--- config.mk ---
export PLATFORM = ihp-sg13g2
export DESIGN_NAME = ahb_resp_mux_flat
export DESIGN_NICKNAME = d
export VERILOG_FILES = /design/src/rtl/ahb_lite_pkg.sv /design/src/rtl/ahb_resp_mux_if.sv /design/src/rtl/ahb_default_slave.sv /design/src/rtl/ahb_resp_mux.sv /design/src/flat_wrapper.sv
export SDC_FILE = /design/constraint.sdc
export NUM_CORES = 1
export LEC_CHECK = 0
export BUFFER_PORTS_ARGS = -buffer_cell sg13g2_buf_4
export CAP_MARGIN = 20
export CORE_AREA = 18 18 81 84
export DETAILED_ROUTE_END_ITERATION = 6
export DIE_AREA = 0 0 99 102
export GPL_TIMING_DRIVEN = 0
export PLACE_DENSITY = 0.82
export SLEW_MARGIN = 30
export SYNTH_ARGS = -nofsm -noshare
export SYNTH_HDL_FRONTEND = slang
export SYNTH_SLANG_ARGS = --single-unit
--- constraint.sdc ---
create_clock -name HCLK -period 2.05 [get_ports HCLK]
set_input_delay 0.5125 -clock HCLK [delete_from_list [all_inputs] [get_ports HCLK]]
set_output_delay 0.5125 -clock HCLK [all_outputs]
set_load 0.005 [all_outputs]
--- src/rtl/ahb_lite_pkg.sv ---
// Shared AHB-Lite types and constants for the data-phase return path.
package ahb_lite_pkg;

  typedef enum logic [1:0] {
    IDLE   = 2'b00,
    BUSY   = 2'b01,
    NONSEQ = 2'b10,
    SEQ    = 2'b11
  } htrans_t;

  typedef enum logic [1:0] {
    OWN_S1  = 2'b00,
    OWN_S2  = 2'b01,
    OWN_DEF = 2'b10
  } owner_t;

  localparam logic HRESP_OKAY  = 1'b0;
  localparam logic HRESP_ERROR = 1'b1;

  typedef enum logic [1:0] {
    DS_OKAY = 2'b00,
    DS_ERR1 = 2'b01,
    DS_ERR2 = 2'b10
  } ds_state_t;

  function automatic owner_t decode_owner(input logic dec_valid, input logic decode2mux);
    if (!dec_valid) return OWN_DEF;
    return decode2mux ? OWN_S2 : OWN_S1;
  endfunction

endpackage

--- src/rtl/ahb_resp_mux_if.sv ---
// Bus bundle between master/decoder/slaves and the response mux.
interface ahb_resp_mux_if #(
  parameter int DATA_WIDTH = 32
);
  logic [1:0]            HTRANS;
  logic                  DECODE2MUX;
  logic                  DEC_VALID;
  logic [DATA_WIDTH-1:0] HRDATA_S1;
  logic                  HREADYOUT_S1;
  logic                  HRESP_S1;
  logic [DATA_WIDTH-1:0] HRDATA_S2;
  logic                  HREADYOUT_S2;
  logic                  HRESP_S2;
  logic [DATA_WIDTH-1:0] HRDATA;
  logic                  HREADY;
  logic                  HRESP;
  logic [1:0]            DATA_OWNER;

  modport slave (
    input  HTRANS, DECODE2MUX, DEC_VALID,
    input  HRDATA_S1, HREADYOUT_S1, HRESP_S1,
    input  HRDATA_S2, HREADYOUT_S2, HRESP_S2,
    output HRDATA, HREADY, HRESP, DATA_OWNER
  );

  modport master (
    output HTRANS, DECODE2MUX, DEC_VALID,
    output HRDATA_S1, HREADYOUT_S1, HRESP_S1,
    output HRDATA_S2, HREADYOUT_S2, HRESP_S2,
    input  HRDATA, HREADY, HRESP, DATA_OWNER
  );
endinterface

--- src/rtl/ahb_default_slave.sv ---
// Default slave: two-cycle ERROR for active transfers to unmapped addresses.
//   state   | meaning
//   DS_OKAY | idle / zero-wait OKAY (HREADY=1, HRESP=0)
//   DS_ERR1 | first error cycle      (HREADY=0, HRESP=1)
//   DS_ERR2 | second error cycle     (HREADY=1, HRESP=1)
module ahb_default_slave
  import ahb_lite_pkg::*;
(
  input  logic HCLK,
  input  logic HRESET,
  input  logic HREADY,
  input  logic sel_def,
  input  logic trans_active,
  output logic ds_hready,
  output logic ds_hresp
);

  ds_state_t state_q, state_d;

  always_ff @(posedge HCLK) begin
    if (HRESET) state_q <= DS_OKAY;
    else        state_q <= state_d;
  end

  always_comb begin
    state_d   = state_q;
    ds_hready = 1'b1;
    ds_hresp  = HRESP_OKAY;
    case (state_q)
      DS_ERR1: begin
        ds_hready = 1'b0;
        ds_hresp  = HRESP_ERROR;
      end
      DS_ERR2: ds_hresp = HRESP_ERROR;
      default: ;
    endcase
    // ERR1 always advances; elsewhere a new address phase decides the next response
    if (state_q == DS_ERR1)
      state_d = DS_ERR2;
    else if (HREADY)
      state_d = (sel_def && trans_active) ? DS_ERR1 : DS_OKAY;
  end

endmodule

--- src/rtl/ahb_resp_mux.sv ---
// AHB-Lite data-phase response mux: registers the decoder select at each
// accepted address phase and steers the owning slave's response to the master.
module ahb_resp_mux
  import ahb_lite_pkg::*;
#(
  parameter int DATA_WIDTH = 32
) (
  input  logic           HCLK,
  input  logic           HRESET,
  ahb_resp_mux_if.slave  bus
);

  owner_t                owner_q;
  owner_t                cap_owner;
  logic                  active_q;
  logic                  cap_active;
  logic                  hready;
  logic                  hresp;
  logic [DATA_WIDTH-1:0] hrdata;
  logic                  ds_hready;
  logic                  ds_hresp;

  assign cap_owner  = decode_owner(bus.DEC_VALID, bus.DECODE2MUX);
  assign cap_active = (bus.HTRANS == NONSEQ) || (bus.HTRANS == SEQ);

  always_ff @(posedge HCLK) begin
    if (HRESET) begin
      owner_q  <= OWN_DEF;
      active_q <= 1'b0;
    end else if (hready) begin
      owner_q  <= cap_owner;
      active_q <= cap_active;
    end
  end

  ahb_default_slave u_default_slave (
    .HCLK         (HCLK),
    .HRESET       (HRESET),
    .HREADY       (hready),
    .sel_def      (cap_owner == OWN_DEF),
    .trans_active (cap_active),
    .ds_hready    (ds_hready),
    .ds_hresp     (ds_hresp)
  );

  always_comb begin
    hrdata = '0;
    hready = 1'b1;
    hresp  = HRESP_OKAY;
    case (owner_q)
      OWN_S1: begin
        hrdata = bus.HRDATA_S1;
        hready = bus.HREADYOUT_S1;
        hresp  = bus.HRESP_S1;
      end
      OWN_S2: begin
        hrdata = bus.HRDATA_S2;
        hready = bus.HREADYOUT_S2;
        hresp  = bus.HRESP_S2;
      end
      default: begin
        // an inactive default data phase is a zero-wait OKAY whatever the FSM holds
        hready = !active_q || ds_hready;
        hresp  = active_q ? ds_hresp : HRESP_OKAY;
      end
    endcase
  end

  assign bus.HRDATA     = hrdata;
  assign bus.HREADY     = hready;
  assign bus.HRESP      = hresp;
  assign bus.DATA_OWNER = owner_q;

endmodule

--- src/flat_wrapper.sv ---
// flat-port wrapper written by rule: the top's interface ports become plain ports
module ahb_resp_mux_flat import ahb_lite_pkg::*;
#(
  parameter int DATA_WIDTH = 32
)
  (HCLK, HRESET, bus_HTRANS, bus_DECODE2MUX, bus_DEC_VALID, bus_HRDATA_S1, bus_HREADYOUT_S1, bus_HRESP_S1, bus_HRDATA_S2, bus_HREADYOUT_S2, bus_HRESP_S2, bus_HRDATA, bus_HREADY, bus_HRESP, bus_DATA_OWNER);
  ahb_resp_mux_if #(.DATA_WIDTH(DATA_WIDTH)) bus_i ();
  input  logic HCLK;
  input  logic HRESET;
  input wire logic [$bits(bus_i.HTRANS)-1:0] bus_HTRANS;
  input wire logic [$bits(bus_i.DECODE2MUX)-1:0] bus_DECODE2MUX;
  input wire logic [$bits(bus_i.DEC_VALID)-1:0] bus_DEC_VALID;
  input wire logic [$bits(bus_i.HRDATA_S1)-1:0] bus_HRDATA_S1;
  input wire logic [$bits(bus_i.HREADYOUT_S1)-1:0] bus_HREADYOUT_S1;
  input wire logic [$bits(bus_i.HRESP_S1)-1:0] bus_HRESP_S1;
  input wire logic [$bits(bus_i.HRDATA_S2)-1:0] bus_HRDATA_S2;
  input wire logic [$bits(bus_i.HREADYOUT_S2)-1:0] bus_HREADYOUT_S2;
  input wire logic [$bits(bus_i.HRESP_S2)-1:0] bus_HRESP_S2;
  output wire logic [$bits(bus_i.HRDATA)-1:0] bus_HRDATA;
  output wire logic [$bits(bus_i.HREADY)-1:0] bus_HREADY;
  output wire logic [$bits(bus_i.HRESP)-1:0] bus_HRESP;
  output wire logic [$bits(bus_i.DATA_OWNER)-1:0] bus_DATA_OWNER;
  assign bus_i.HTRANS = bus_HTRANS;
  assign bus_i.DECODE2MUX = bus_DECODE2MUX;
  assign bus_i.DEC_VALID = bus_DEC_VALID;
  assign bus_i.HRDATA_S1 = bus_HRDATA_S1;
  assign bus_i.HREADYOUT_S1 = bus_HREADYOUT_S1;
  assign bus_i.HRESP_S1 = bus_HRESP_S1;
  assign bus_i.HRDATA_S2 = bus_HRDATA_S2;
  assign bus_i.HREADYOUT_S2 = bus_HREADYOUT_S2;
  assign bus_i.HRESP_S2 = bus_HRESP_S2;
  assign bus_HRDATA = bus_i.HRDATA;
  assign bus_HREADY = bus_i.HREADY;
  assign bus_HRESP = bus_i.HRESP;
  assign bus_DATA_OWNER = bus_i.DATA_OWNER;
  ahb_resp_mux #(.DATA_WIDTH(DATA_WIDTH)) u_core (.HCLK(HCLK), .HRESET(HRESET), .bus(bus_i));
endmodule
==> impl_metrics.csv, run 1 <==
group,metric,value,unit
setup_path,rr_worst_depth,5,
floorplan,io_pins,110,
timing,setup_viol_count_final,0,
setup_path,path_class,"reg2out",
timing,fmax,0.5793,GHz
synth,syn-instance-count,139,
synth,synth_seq_cells,5,
synth,syn-cell-area,1450,um2
layout,syn2layout_area_growth,117.9,%
timing,hold_violations,0,
worst_hold_path,holdPathStages,2,
run_status,outcome,"completed",
layout,n_fill_cell,195,
floorplan,die_area,10100,um2
grt,grt_overflow_total,0,
detailed_routing,initialDrtViolationCount,54,
layout,multi_input_area,1074,um2
setup_path,start_kind,"flip-flop",
detailed_routing,vias,1272,
power_and_ir_drop,power.total,0.4003,mW
layout,layout-drive-gt1-share,43.61,%
layout,num-nets-final,341,
power_and_ir_drop,leakage,85.69,nW
detailed_routing,detail-route-antenna-nets,0,
timing,worstMarginPinSlew,169.0,ps
timing,drv_fanout,0,
timing,rsz0062_at_grt,"no",
setup_path,r2r-start,"u_core.bus.DATA_OWNER[1]$_SDFFE_PP1P_",
worst_hold_path,min_path_type,"reg2reg",
placed_design,port_buffers,108,
floorplan,fp.coreArea,4010,um2
synth,ys_warn_count,1,
clocking,cts-resized-gates,0,
layout,utilization,78.78,%
synth,synth_area_leaders,"a21oi_1, nand2b_1, dfrbpq_1",
grt,grt_pass1_vias,1286,
floorplan,start_util,36.15,%
detailed_routing,first_pass_iters,4,
synth,synth.distinct_cells,18,
placed_design,dp_slack,475.1,ps
timing,finalSetupTns,0,ps
clocking,postCtsSetupRepairBufs,0,
timing,finalCriticalPeriod,1726,ps
setup_path,r2r-end,"u_core.active_q$_SDFFE_PP0P_",
clocking,root_buffer,"buf_2",
clocking,cts_tree,"built",
synth,yosysSeqAreaShare,16.90,%
detailed_routing,viasPerCell,4.782,
floorplan,die_w,99,um
worst_hold_path,hold_end,"u_core.u_default_slave.state_q[0]$_SDFFE_PP0P_",
detailed_routing,finalWirelength,6.119,mm
layout,seqCellArea,244.9,um2
detailed_routing,drc,0,
grt,antenna_found_initial,0,
setup_path,r2r_slack,1090,ps
layout,antenna_cells,0,
clocking,cts_buffers,3,
synth,synth_area_per_cell,10.43,um2
grt,grt_pass1_wl,9.036,mm
flow_run,cap_viol_max_count,0,
worst_hold_path,hp-start,"u_core.u_default_slave.state_q[0]$_SDFFE_PP0P_",
grt,grtUsageTotal,8.354,%
power_and_ir_drop,vdd_ir_drop_max,1.994,mV
synth,yosys.area.top_type,"a21oi_1",
setup_path,required,1540,ps
placed_design,dp_hpwl,5.591,mm
grt,grt_max_degree,9,
placed_design,place_congestion,0.5839,
setup_path,worstPathArrival,1210,ps
timing,fin_ws,323.8,ps
setup_path,path_max_fanout,8,
clocking,clk_latency,140,ps
timing,drv_slew,0,
floorplan,die_h,102,um
timing,fin_skew,2.058,ps
clocking,hold_buffers,0,
setup_path,endpoint_kind,"output pin",
synth,netlist.area_leader.share,21.90,%
timing,timing.slew.headroom,93.26,%
clocking,clockBufferDepth,2,
clocking,cts_sinks,5,
power_and_ir_drop,p_per_area,126.7,nW/um2
clocking,clkTransAtPathRegs,40,ps
floorplan,taps,0,
clocking,htree_num_levels,1,
floorplan,rows,17,
timing,fin_crit_sh,84.20,%
detailed_routing,wl_per_cell,23.00,um
[cell families after synthesis]
| logic type | Yosys count | share of synthesized area, % |
|---|---|---|
| compound gates | 37 | 23.15 |
| buf+inv | 13 | 8.511 |
| flops | 5 | 16.90 |
| mux | 4 | 5.006 |
| other cells | 1 | 0.5006 |
| simple gates | 79 | 45.93 |
[critical path, stage by stage, from the launching register on]
cell and delay [ps]:
dfrbpq_1 250, buf_8 110, buf_1 130, buf_1 130, buf_1 170, nand2_1 80, a21oi_1 100, buf_4 120
[registers in the layout (all words and copies together) (netlist names)]
name and cells:
u_core.active_q 1, u_core.bus.DATA_OWNER 2, u_core.u_default_slave.state_q 2
[worst max-delay path by stage]
stage,from,end,depth (start not counted)
2_1_floorplan,bus_HREADYOUT_S1,bus_HREADY,3
3_3_place_gp,bus_HREADYOUT_S1,bus_HREADY,5
3_5_place_dp,u_core.bus.DATA_OWNER[0]$_SDFFE_PP0P_,bus_HRDATA[30],7
4_1_cts,u_core.bus.DATA_OWNER[0]$_SDFFE_PP0P_,bus_HRDATA[30],7
5_1_grt,u_core.bus.DATA_OWNER[0]$_SDFFE_PP0P_,bus_HRDATA[20],7
6_report,u_core.bus.DATA_OWNER[0]$_SDFFE_PP0P_,bus_HRDATA[30],7
[cell usage after synthesis, drive strengths merged]
library cell  count
a21oi            35
nand2b           33
nand2            32
buf              11
dfrbpq            5
nor2              5
nor2b             5
mux2              4
inv               2
o21ai             2
and3              1
nor3              1
nor4              1
or2               1
tiehi             1
[where the power goes]
part | total (mW) | switching [mW] | internal (mW)
clock | 0.0544 | 0.0242 | 0.0301
combinational | 0.205 | 0.0673 | 0.138
sequential | 0.141 | 0.00321 | 0.137
[cell usage in the layout (no fill, tap or decap), drive strengths merged]
cell	count
or2	1
nand2b	33
mux2	4
inv	3
nor2	5
nor2b	5
o21ai	2
dfrbpq	5
tiehi	5
nor4	1
a21oi	35
and3	1
buf	133
nand2	32
nor3	1
[through the flow]
stage	instance area, um2	hold WS [ps]	cells
2_1_floorplan	1479	296.1	143
3_3_place_gp	3046	312.2	251
3_5_place_dp	3126	316.7	262
4_1_cts	3159	328.0	266
5_1_grt	3159	354.6	266
6_report	3159	324.3	266
[final cells by class]
cell class                 instances  area share [%]
clock inverter                     1          0.1723
tie                                5           1.149
clock buffer                       3          0.8616
sequential                         5           7.754
buffer                            11           3.561
timing repair buffer             119           52.15
multi-input combinational        120           34.00
inverter                           2          0.3446
[routing by layer]
layer | wire, um | global-route usage, % | share of wire (%)
Metal4 | 70 | 0 | 1.1
Metal3 | 2287 | 11.07 | 37
Metal5 | 0 | 0 | 0
Metal2 | 3761 | 23.65 | 61
Power figures use the tool's default switching activity.
==> inputs of run 2 (changes only) <==
--- a/config.mk
+++ b/config.mk
@@ -7,11 +7,10 @@
 export LEC_CHECK = 0
 export BUFFER_PORTS_ARGS = -buffer_cell sg13g2_buf_4
 export CAP_MARGIN = 20
-export CORE_AREA = 18 18 81 84
+export CORE_UTILIZATION = 36
 export DETAILED_ROUTE_END_ITERATION = 6
-export DIE_AREA = 0 0 99 102
 export GPL_TIMING_DRIVEN = 0
-export PLACE_DENSITY = 0.82
+export PLACE_DENSITY = 0.8
 export SLEW_MARGIN = 30
 export SYNTH_ARGS = -nofsm -noshare
 export SYNTH_HDL_FRONTEND = slang
==> constraint.sdc (replaced) <==
create_clock -name HCLK -period 1.6 [get_ports HCLK]
set_input_delay 0.4 -clock HCLK [delete_from_list [all_inputs] [get_ports HCLK]]
set_output_delay 0.4 -clock HCLK [all_outputs]
set_load 0.005 [all_outputs]
==> run 2 against run 1 <==
Net effect: register-to-register slack worse by 440 ps; clock power is 30% higher; worst setup slack got worse by 220 ps; flip-flop and latch count unchanged; via count rose by 6.6%; clock skew increased by 1.4 ps; critical path type unchanged; largest power group unchanged.
==> impl_metrics.csv, run 2 (synthesis results as in run 1) <==
group,metric,value,unit
timing,hold_violations,0,
detailed_routing,wl_per_cell,25.17,um
placed_design,dp_slack,98.36,ps
grt,grtUsageTotal,9.263,%
timing,worstMarginPinSlew,167.2,ps
timing,rsz0062_at_grt,"no",
clocking,cts_buffers,3,
timing,fmax,0.6678,GHz
clocking,cts-resized-gates,4,
power_and_ir_drop,power.total,0.5222,mW
floorplan,fp.coreArea,3803,um2
flow_run,cap_viol_max_count,0,
layout,num-nets-final,341,
power_and_ir_drop,leakage,76.78,nW
detailed_routing,detail-route-antenna-nets,0,
timing,drv_fanout,0,
setup_path,cp_common_cell,"buf_2",
layout,final_cell_mix,"buf_4, a21oi_1, nand2b_1, nand2_1, buf_1",
floorplan,taps,0,
setup_path,start_kind,"flip-flop",
placed_design,place_area,3126,um2
clocking,hold_buffers,0,
timing,fin_skew,3.495,ps
detailed_routing,wl_metal4,147,um
clocking,cts_sinks,5,
clocking,postCtsSetupRepairBufs,0,
timing,fin_crit_sh,93.59,%
clocking,htree_num_levels,1,
timing,finalCriticalPeriod,1497,ps
placed_design,port_buffers,108,
timing,fin_ws,102.6,ps
floorplan,die_area,9694,um2
setup_path,crit_chain,"buf_8 > buf_2 > buf_1 > buf_2 > nand2b_1 > a21oi_1 > buf_4",
power_and_ir_drop,p_per_area,164.7,nW/um2
layout,syn2layout_area_growth,118.8,%
layout,final_common_cell,"buf_4",
detailed_routing,first_pass_iters,4,
clocking,cts_tree,"built",
layout,utilization,83.40,%
clocking,clkTransAtPathRegs,40,ps
detailed_routing,viasPerCell,5.098,
timing,timing.slew.headroom,93.33,%
floorplan,die_h,98.46,um
setup_path,path_class,"reg2out",
detailed_routing,vias,1356,
layout,final_cells,266,
floorplan,rows,16,
layout,antenna_cells,0,
grt,grt_pass1_vias,1290,
timing,finalSetupTns,0,ps
setup_path,endpoint_kind,"output pin",
timing,drv_slew,0,
detailed_routing,drc,0,
placed_design,dp_hpwl,6.127,mm
timing,whs,334.8,ps
setup_path,slowest_stage,"dfrbpq_2",
placed_design,dp.cells,262,
setup_path,required,1200,ps
floorplan,die_w,98.46,um
grt,grt_pass1_wl,9.612,mm
grt,grt_max_degree,9,
layout,seqCellArea,246.8,um2
detailed_routing,initialDrtViolationCount,84,
layout,n_fill_cell,157,
detailed_routing,metal2_length,3.703,mm
placed_design,place_congestion,0.5089,
run_status,outcome,"completed",
layout,fin_area,3172,um2
setup_path,worstPathArrival,1100,ps
setup_path,path_max_fanout,8,
floorplan,io_pins,110,
clocking,clk_latency,140,ps
grt,grt_overflow_total,0,
worst_hold_path,min_path_type,"reg2reg",
floorplan,start_util,38.12,%
clocking,clockBufferDepth,2,
layout,layout-drive-gt1-share,46.24,%
detailed_routing,finalWirelength,6.695,mm
power_and_ir_drop,vdd_ir_drop_max,2.051,mV
clocking,root_buffer,"buf_2",
grt,antenna_found_initial,0,
timing,setup_viol_count_final,0,
layout,multi_input_area,1074,um2
detailed_routing,wl_metal3,2.835,mm
setup_path,cp_slowest_stage_delay,210,ps
-- run 2: cell types whose count changed in the layout (fill, tap and decap cells not counted) --
| cell | change |
|---|---|
| buf_1 | -6 |
| buf_2 | +6 |
| dfrbpq_1 | -1 |
| dfrbpq_2 | +1 |
-- run 2: power by group --
part / total (mW) / switching [mW] / internal (mW)
Clock: 0.0708 / 0.0322 / 0.0386
Combinational: 0.270 / 0.0917 / 0.178
Sequential: 0.181 / 0.00480 / 0.176
Total: 0.522 / 0.129 / 0.393
-- run 2: final cells by class --
class                           count  share of cell area [%]
Buffer                             11                   3.604
Clock buffer                        3                  0.8581
Clock inverter                      1                  0.1716
Inverter                            2                  0.3432
Multi-Input combinational cell    120                   33.87
Sequential cell                     5                   7.780
Tie cell                            5                   1.144
Timing Repair Buffer              119                   52.23
-- run 2: worst max-delay path, delay by kind of cell (launching register included) --
family	cells	cell delay (ps)
AOI/OAI and AO/OA	1	110
buffers and inverters	5	530
DFF	1	210
and+or+nand+nor	1	100
-- run 2: path summary, 6_finish.rpt --
check / start / cells past startpoint / end / slack, ps
min: u_core.u_default_slave.state_q[0]$_SDFFE_PP0P_ / 2 / u_core.u_default_slave.state_q[0]$_SDFFE_PP0P_ / 330
max: u_core.bus.DATA_OWNER[0]$_SDFFE_PP0P_ / 7 / bus_HRDATA[14] / 100
max reg2reg: u_core.bus.DATA_OWNER[1]$_SDFFE_PP1P_ / 5 / u_core.active_q$_SDFFE_PP0P_ / 650
min reg2reg: u_core.u_default_slave.state_q[0]$_SDFFE_PP0P_ / 2 / u_core.u_default_slave.state_q[0]$_SDFFE_PP0P_ / 330
-- run 2: layer usage --
| metal | vias to the layer above | global-route usage, % | share of wire [%] |
|---|---|---|---|
| Metal4 | 3 | 0.3631 | 2.2 |
| Metal1 | 705 | - | - |
| Metal5 | - | 0 | 0.13 |
| Metal2 | 613 | 24.53 | 55 |
| Metal3 | 35 | 13.63 | 42 |
==> inputs of run 3 (changes only) <==
--- a/config.mk
+++ b/config.mk
@@ -7,10 +7,10 @@
 export LEC_CHECK = 0
 export BUFFER_PORTS_ARGS = -buffer_cell sg13g2_buf_4
 export CAP_MARGIN = 20
-export CORE_UTILIZATION = 36
+export CORE_UTILIZATION = 33
 export DETAILED_ROUTE_END_ITERATION = 6
 export GPL_TIMING_DRIVEN = 0
-export PLACE_DENSITY = 0.8
+export PLACE_DENSITY = 0.77
 export SLEW_MARGIN = 30
 export SYNTH_ARGS = -nofsm -noshare
 export SYNTH_HDL_FRONTEND = slang
==> constraint.sdc (replaced) <==
create_clock -name HCLK -period 1.2 [get_ports HCLK]
set_input_delay 0.3 -clock HCLK [delete_from_list [all_inputs] [get_ports HCLK]]
set_output_delay 0.3 -clock HCLK [all_outputs]
set_load 0.005 [all_outputs]
==> run 3 against run 2 <==
Net effect: the run now ends with setup timing unresolved; cell count is 1.5% higher; utilization is 4.3 points higher; flip-flop and latch count stayed put; combinational power is 73% higher; clock-buffer cell count stayed put; design area is 17% higher; worst hold slack worse by 29 ps; non-clock buffer count is 4 higher; via count is 5.3% higher; largest cell class unchanged.
==> impl_metrics.csv, run 3 (synthesis results as in run 1) <==
group,metric,value,unit
timing,fin_skew,1.824,ps
timing,fmax,0.8152,GHz
detailed_routing,initialDrtViolationCount,73,
detailed_routing,detail-route-antenna-nets,0,
layout,num-nets-final,345,
detailed_routing,metal2_length,4.744,mm
grt,grt_overflow_total,0,
setup_path,cp_common_cell,"buf_4",
timing,worstMarginPinSlew,129.8,ps
floorplan,start_util,34.31,%
power_and_ir_drop,p_per_area,216.7,nW/um2
setup_path,worstPathArrival,930,ps
timing,setup_viol_count_final,3,
detailed_routing,wl_per_cell,28.36,um
setup_path,path_class,"reg2out",
power_and_ir_drop,leakage,86.43,nW
power_and_ir_drop,vdd_ir_drop_max,2.270,mV
detailed_routing,wl_metal4,186,um
clocking,cts_tree,"built",
layout,final_common_cell,"buf_4",
placed_design,place_congestion,0.5794,
detailed_routing,top_layer,"Metal4",
detailed_routing,vias,1428,
layout,antenna_cells,0,
floorplan,rows,17,
setup_path,crit_family,"buffers and inverters",
placed_design,place_area,3126,um2
setup_path,crit_chain,"buf_4 > buf_2 > buf_8 > nand2b_1 > a21oi_2 > buf_4",
setup_path,cp_slowest_stage_delay,200,ps
timing,whs,306.2,ps
clocking,hold_buffers,0,
layout,layout-drive-gt1-share,61.85,%
floorplan,taps,0,
worst_hold_path,min_path_type,"in2reg",
detailed_routing,first_pass_iters,4,
layout,final_cell_mix,"buf_4, nand2b_1, nand2_1, a21oi_2, buf_8",
clocking,clockBufferDepth,2,
timing,drv_fanout,0,
grt,grt_pass1_wl,9.820,mm
grt,antenna_found_initial,0,
clocking,htree_num_levels,1,
timing,hold_violations,0,
setup_path,endpoint_kind,"output pin",
run_status,outcome,"finished, violations left",
layout,n_fill_cell,146,
floorplan,die_h,101.3,um
grt,grt_pass1_vias,1363,
layout,syn2layout_area_growth,155.6,%
detailed_routing,finalWirelength,7.656,mm
timing,drv_slew,0,
detailed_routing,viasPerCell,5.289,
timing,finalCriticalPeriod,1227,ps
clocking,clk_latency,150,ps
run_status,violations,"setup timing",
timing,fin_crit_sh,102.2,%
setup_path,required,900,ps
floorplan,io_pins,110,
timing,rsz0062_at_grt,"yes",
setup_path,worstPathBufferInverterCount,4,
floorplan,die_w,101.3,um
setup_path,start_kind,"flip-flop",
timing,fin_ws,-26.69,ps
detailed_routing,wl_metal3,2.725,mm
timing,timing.slew.headroom,94.82,%
clocking,cts_buffers,3,
clocking,clkTransAtPathRegs,40,ps
floorplan,die_area,10260,um2
flow_run,cap_viol_max_count,0,
clocking,root_buffer,"buf_2",
floorplan,fp.coreArea,4226,um2
layout,utilization,87.68,%
setup_path,slowest_stage,"dfrbpq_2",
clocking,cts_sinks,5,
detailed_routing,drc,0,
setup_path,path_max_fanout,8,
layout,fin_area,3705,um2
grt,grt_max_degree,9,
grt,grtUsageTotal,8.746,%
placed_design,port_buffers,108,
placed_design,dp_hpwl,5.450,mm
run 3: path summary, 6_finish.rpt:
path                                                                      from                                        endpoint  slack, ps  depth (start not counted)
worst max register to register           u_core.bus.DATA_OWNER[0]$_SDFFE_PP0P_  u_core.u_default_slave.state_q[0]$_SDFFE_PP0P_        230                          6
worst max-delay path                     u_core.bus.DATA_OWNER[0]$_SDFFE_PP0P_                                  bus_HRDATA[25]        -30                          6
worst min register to register  u_core.u_default_slave.state_q[1]$_SDFFE_PP0P_  u_core.u_default_slave.state_q[1]$_SDFFE_PP0P_        330                          2
worst min-delay path                                                    HRESET  u_core.u_default_slave.state_q[1]$_SDFFE_PP0P_        310                          2
run 3: worst register-to-register path, stage delays in order, from the launching register on:
cell      delay [ps]
dfrbpq_2         200
buf_4            110
mux2_1           180
nor2_2            80
buf_1             90
a21oi_1           40
nor4_1           140
run 3: what timing repair did:
| action | in CTS | in global routing |
|---|---|---|
| setup endpoints to repair | 34 | 32 |
| setup buffers | 3 | 2 |
| gates resized for setup | 52 | 35 |
| pin swaps | 6 | 8 |
run 3: cell type report:
| cell class | instances | area [um2] | share of cell area (%) |
|---|---|---|---|
| clock buffers | 3 | 27.22 | 0.7346 |
| plain buffers | 11 | 252.2 | 6.807 |
| inverters | 2 | 10.89 | 0.2938 |
| flip-flops and latches | 5 | 248.6 | 6.709 |
| clock inverters | 1 | 5.443 | 0.1469 |
| tie cells | 5 | 36.29 | 0.9794 |
| repair buffers | 123 | 1896 | 51.18 |
| multi-input cells | 120 | 1228 | 33.15 |
run 3: per-stage QoR:
step / setup TNS (ps) / total power, mW / setup WS (ps) / std cells
floorplan: 0 / 0.3551 / 295.0 / 143
global placement: 0 / 0.5764 / 101.2 / 251
detailed placement: -4676 / 0.5953 / -207.1 / 262
CTS: -106.4 / 0.7501 / -15.49 / 269
global route: -848.6 / 0.8437 / -104.4 / 270
finish: -65.00 / 0.8028 / -26.69 / 270
run 3: report_power, final:
| group | total [mW] | switching (mW) | internal, mW |
|---|---|---|---|
| combinational | 0.467 | 0.161 | 0.306 |
| clock | 0.0953 | 0.0438 | 0.0515 |
| sequential | 0.241 | 0.00479 | 0.236 |
| total | 0.803 | 0.209 | 0.593 |
run 3: metal layers:
layer   vias up  track usage [%]
Metal1      715                -
Metal2      683            25.71
Metal3       30            11.34
Metal4        0                0
Metal5        -                0
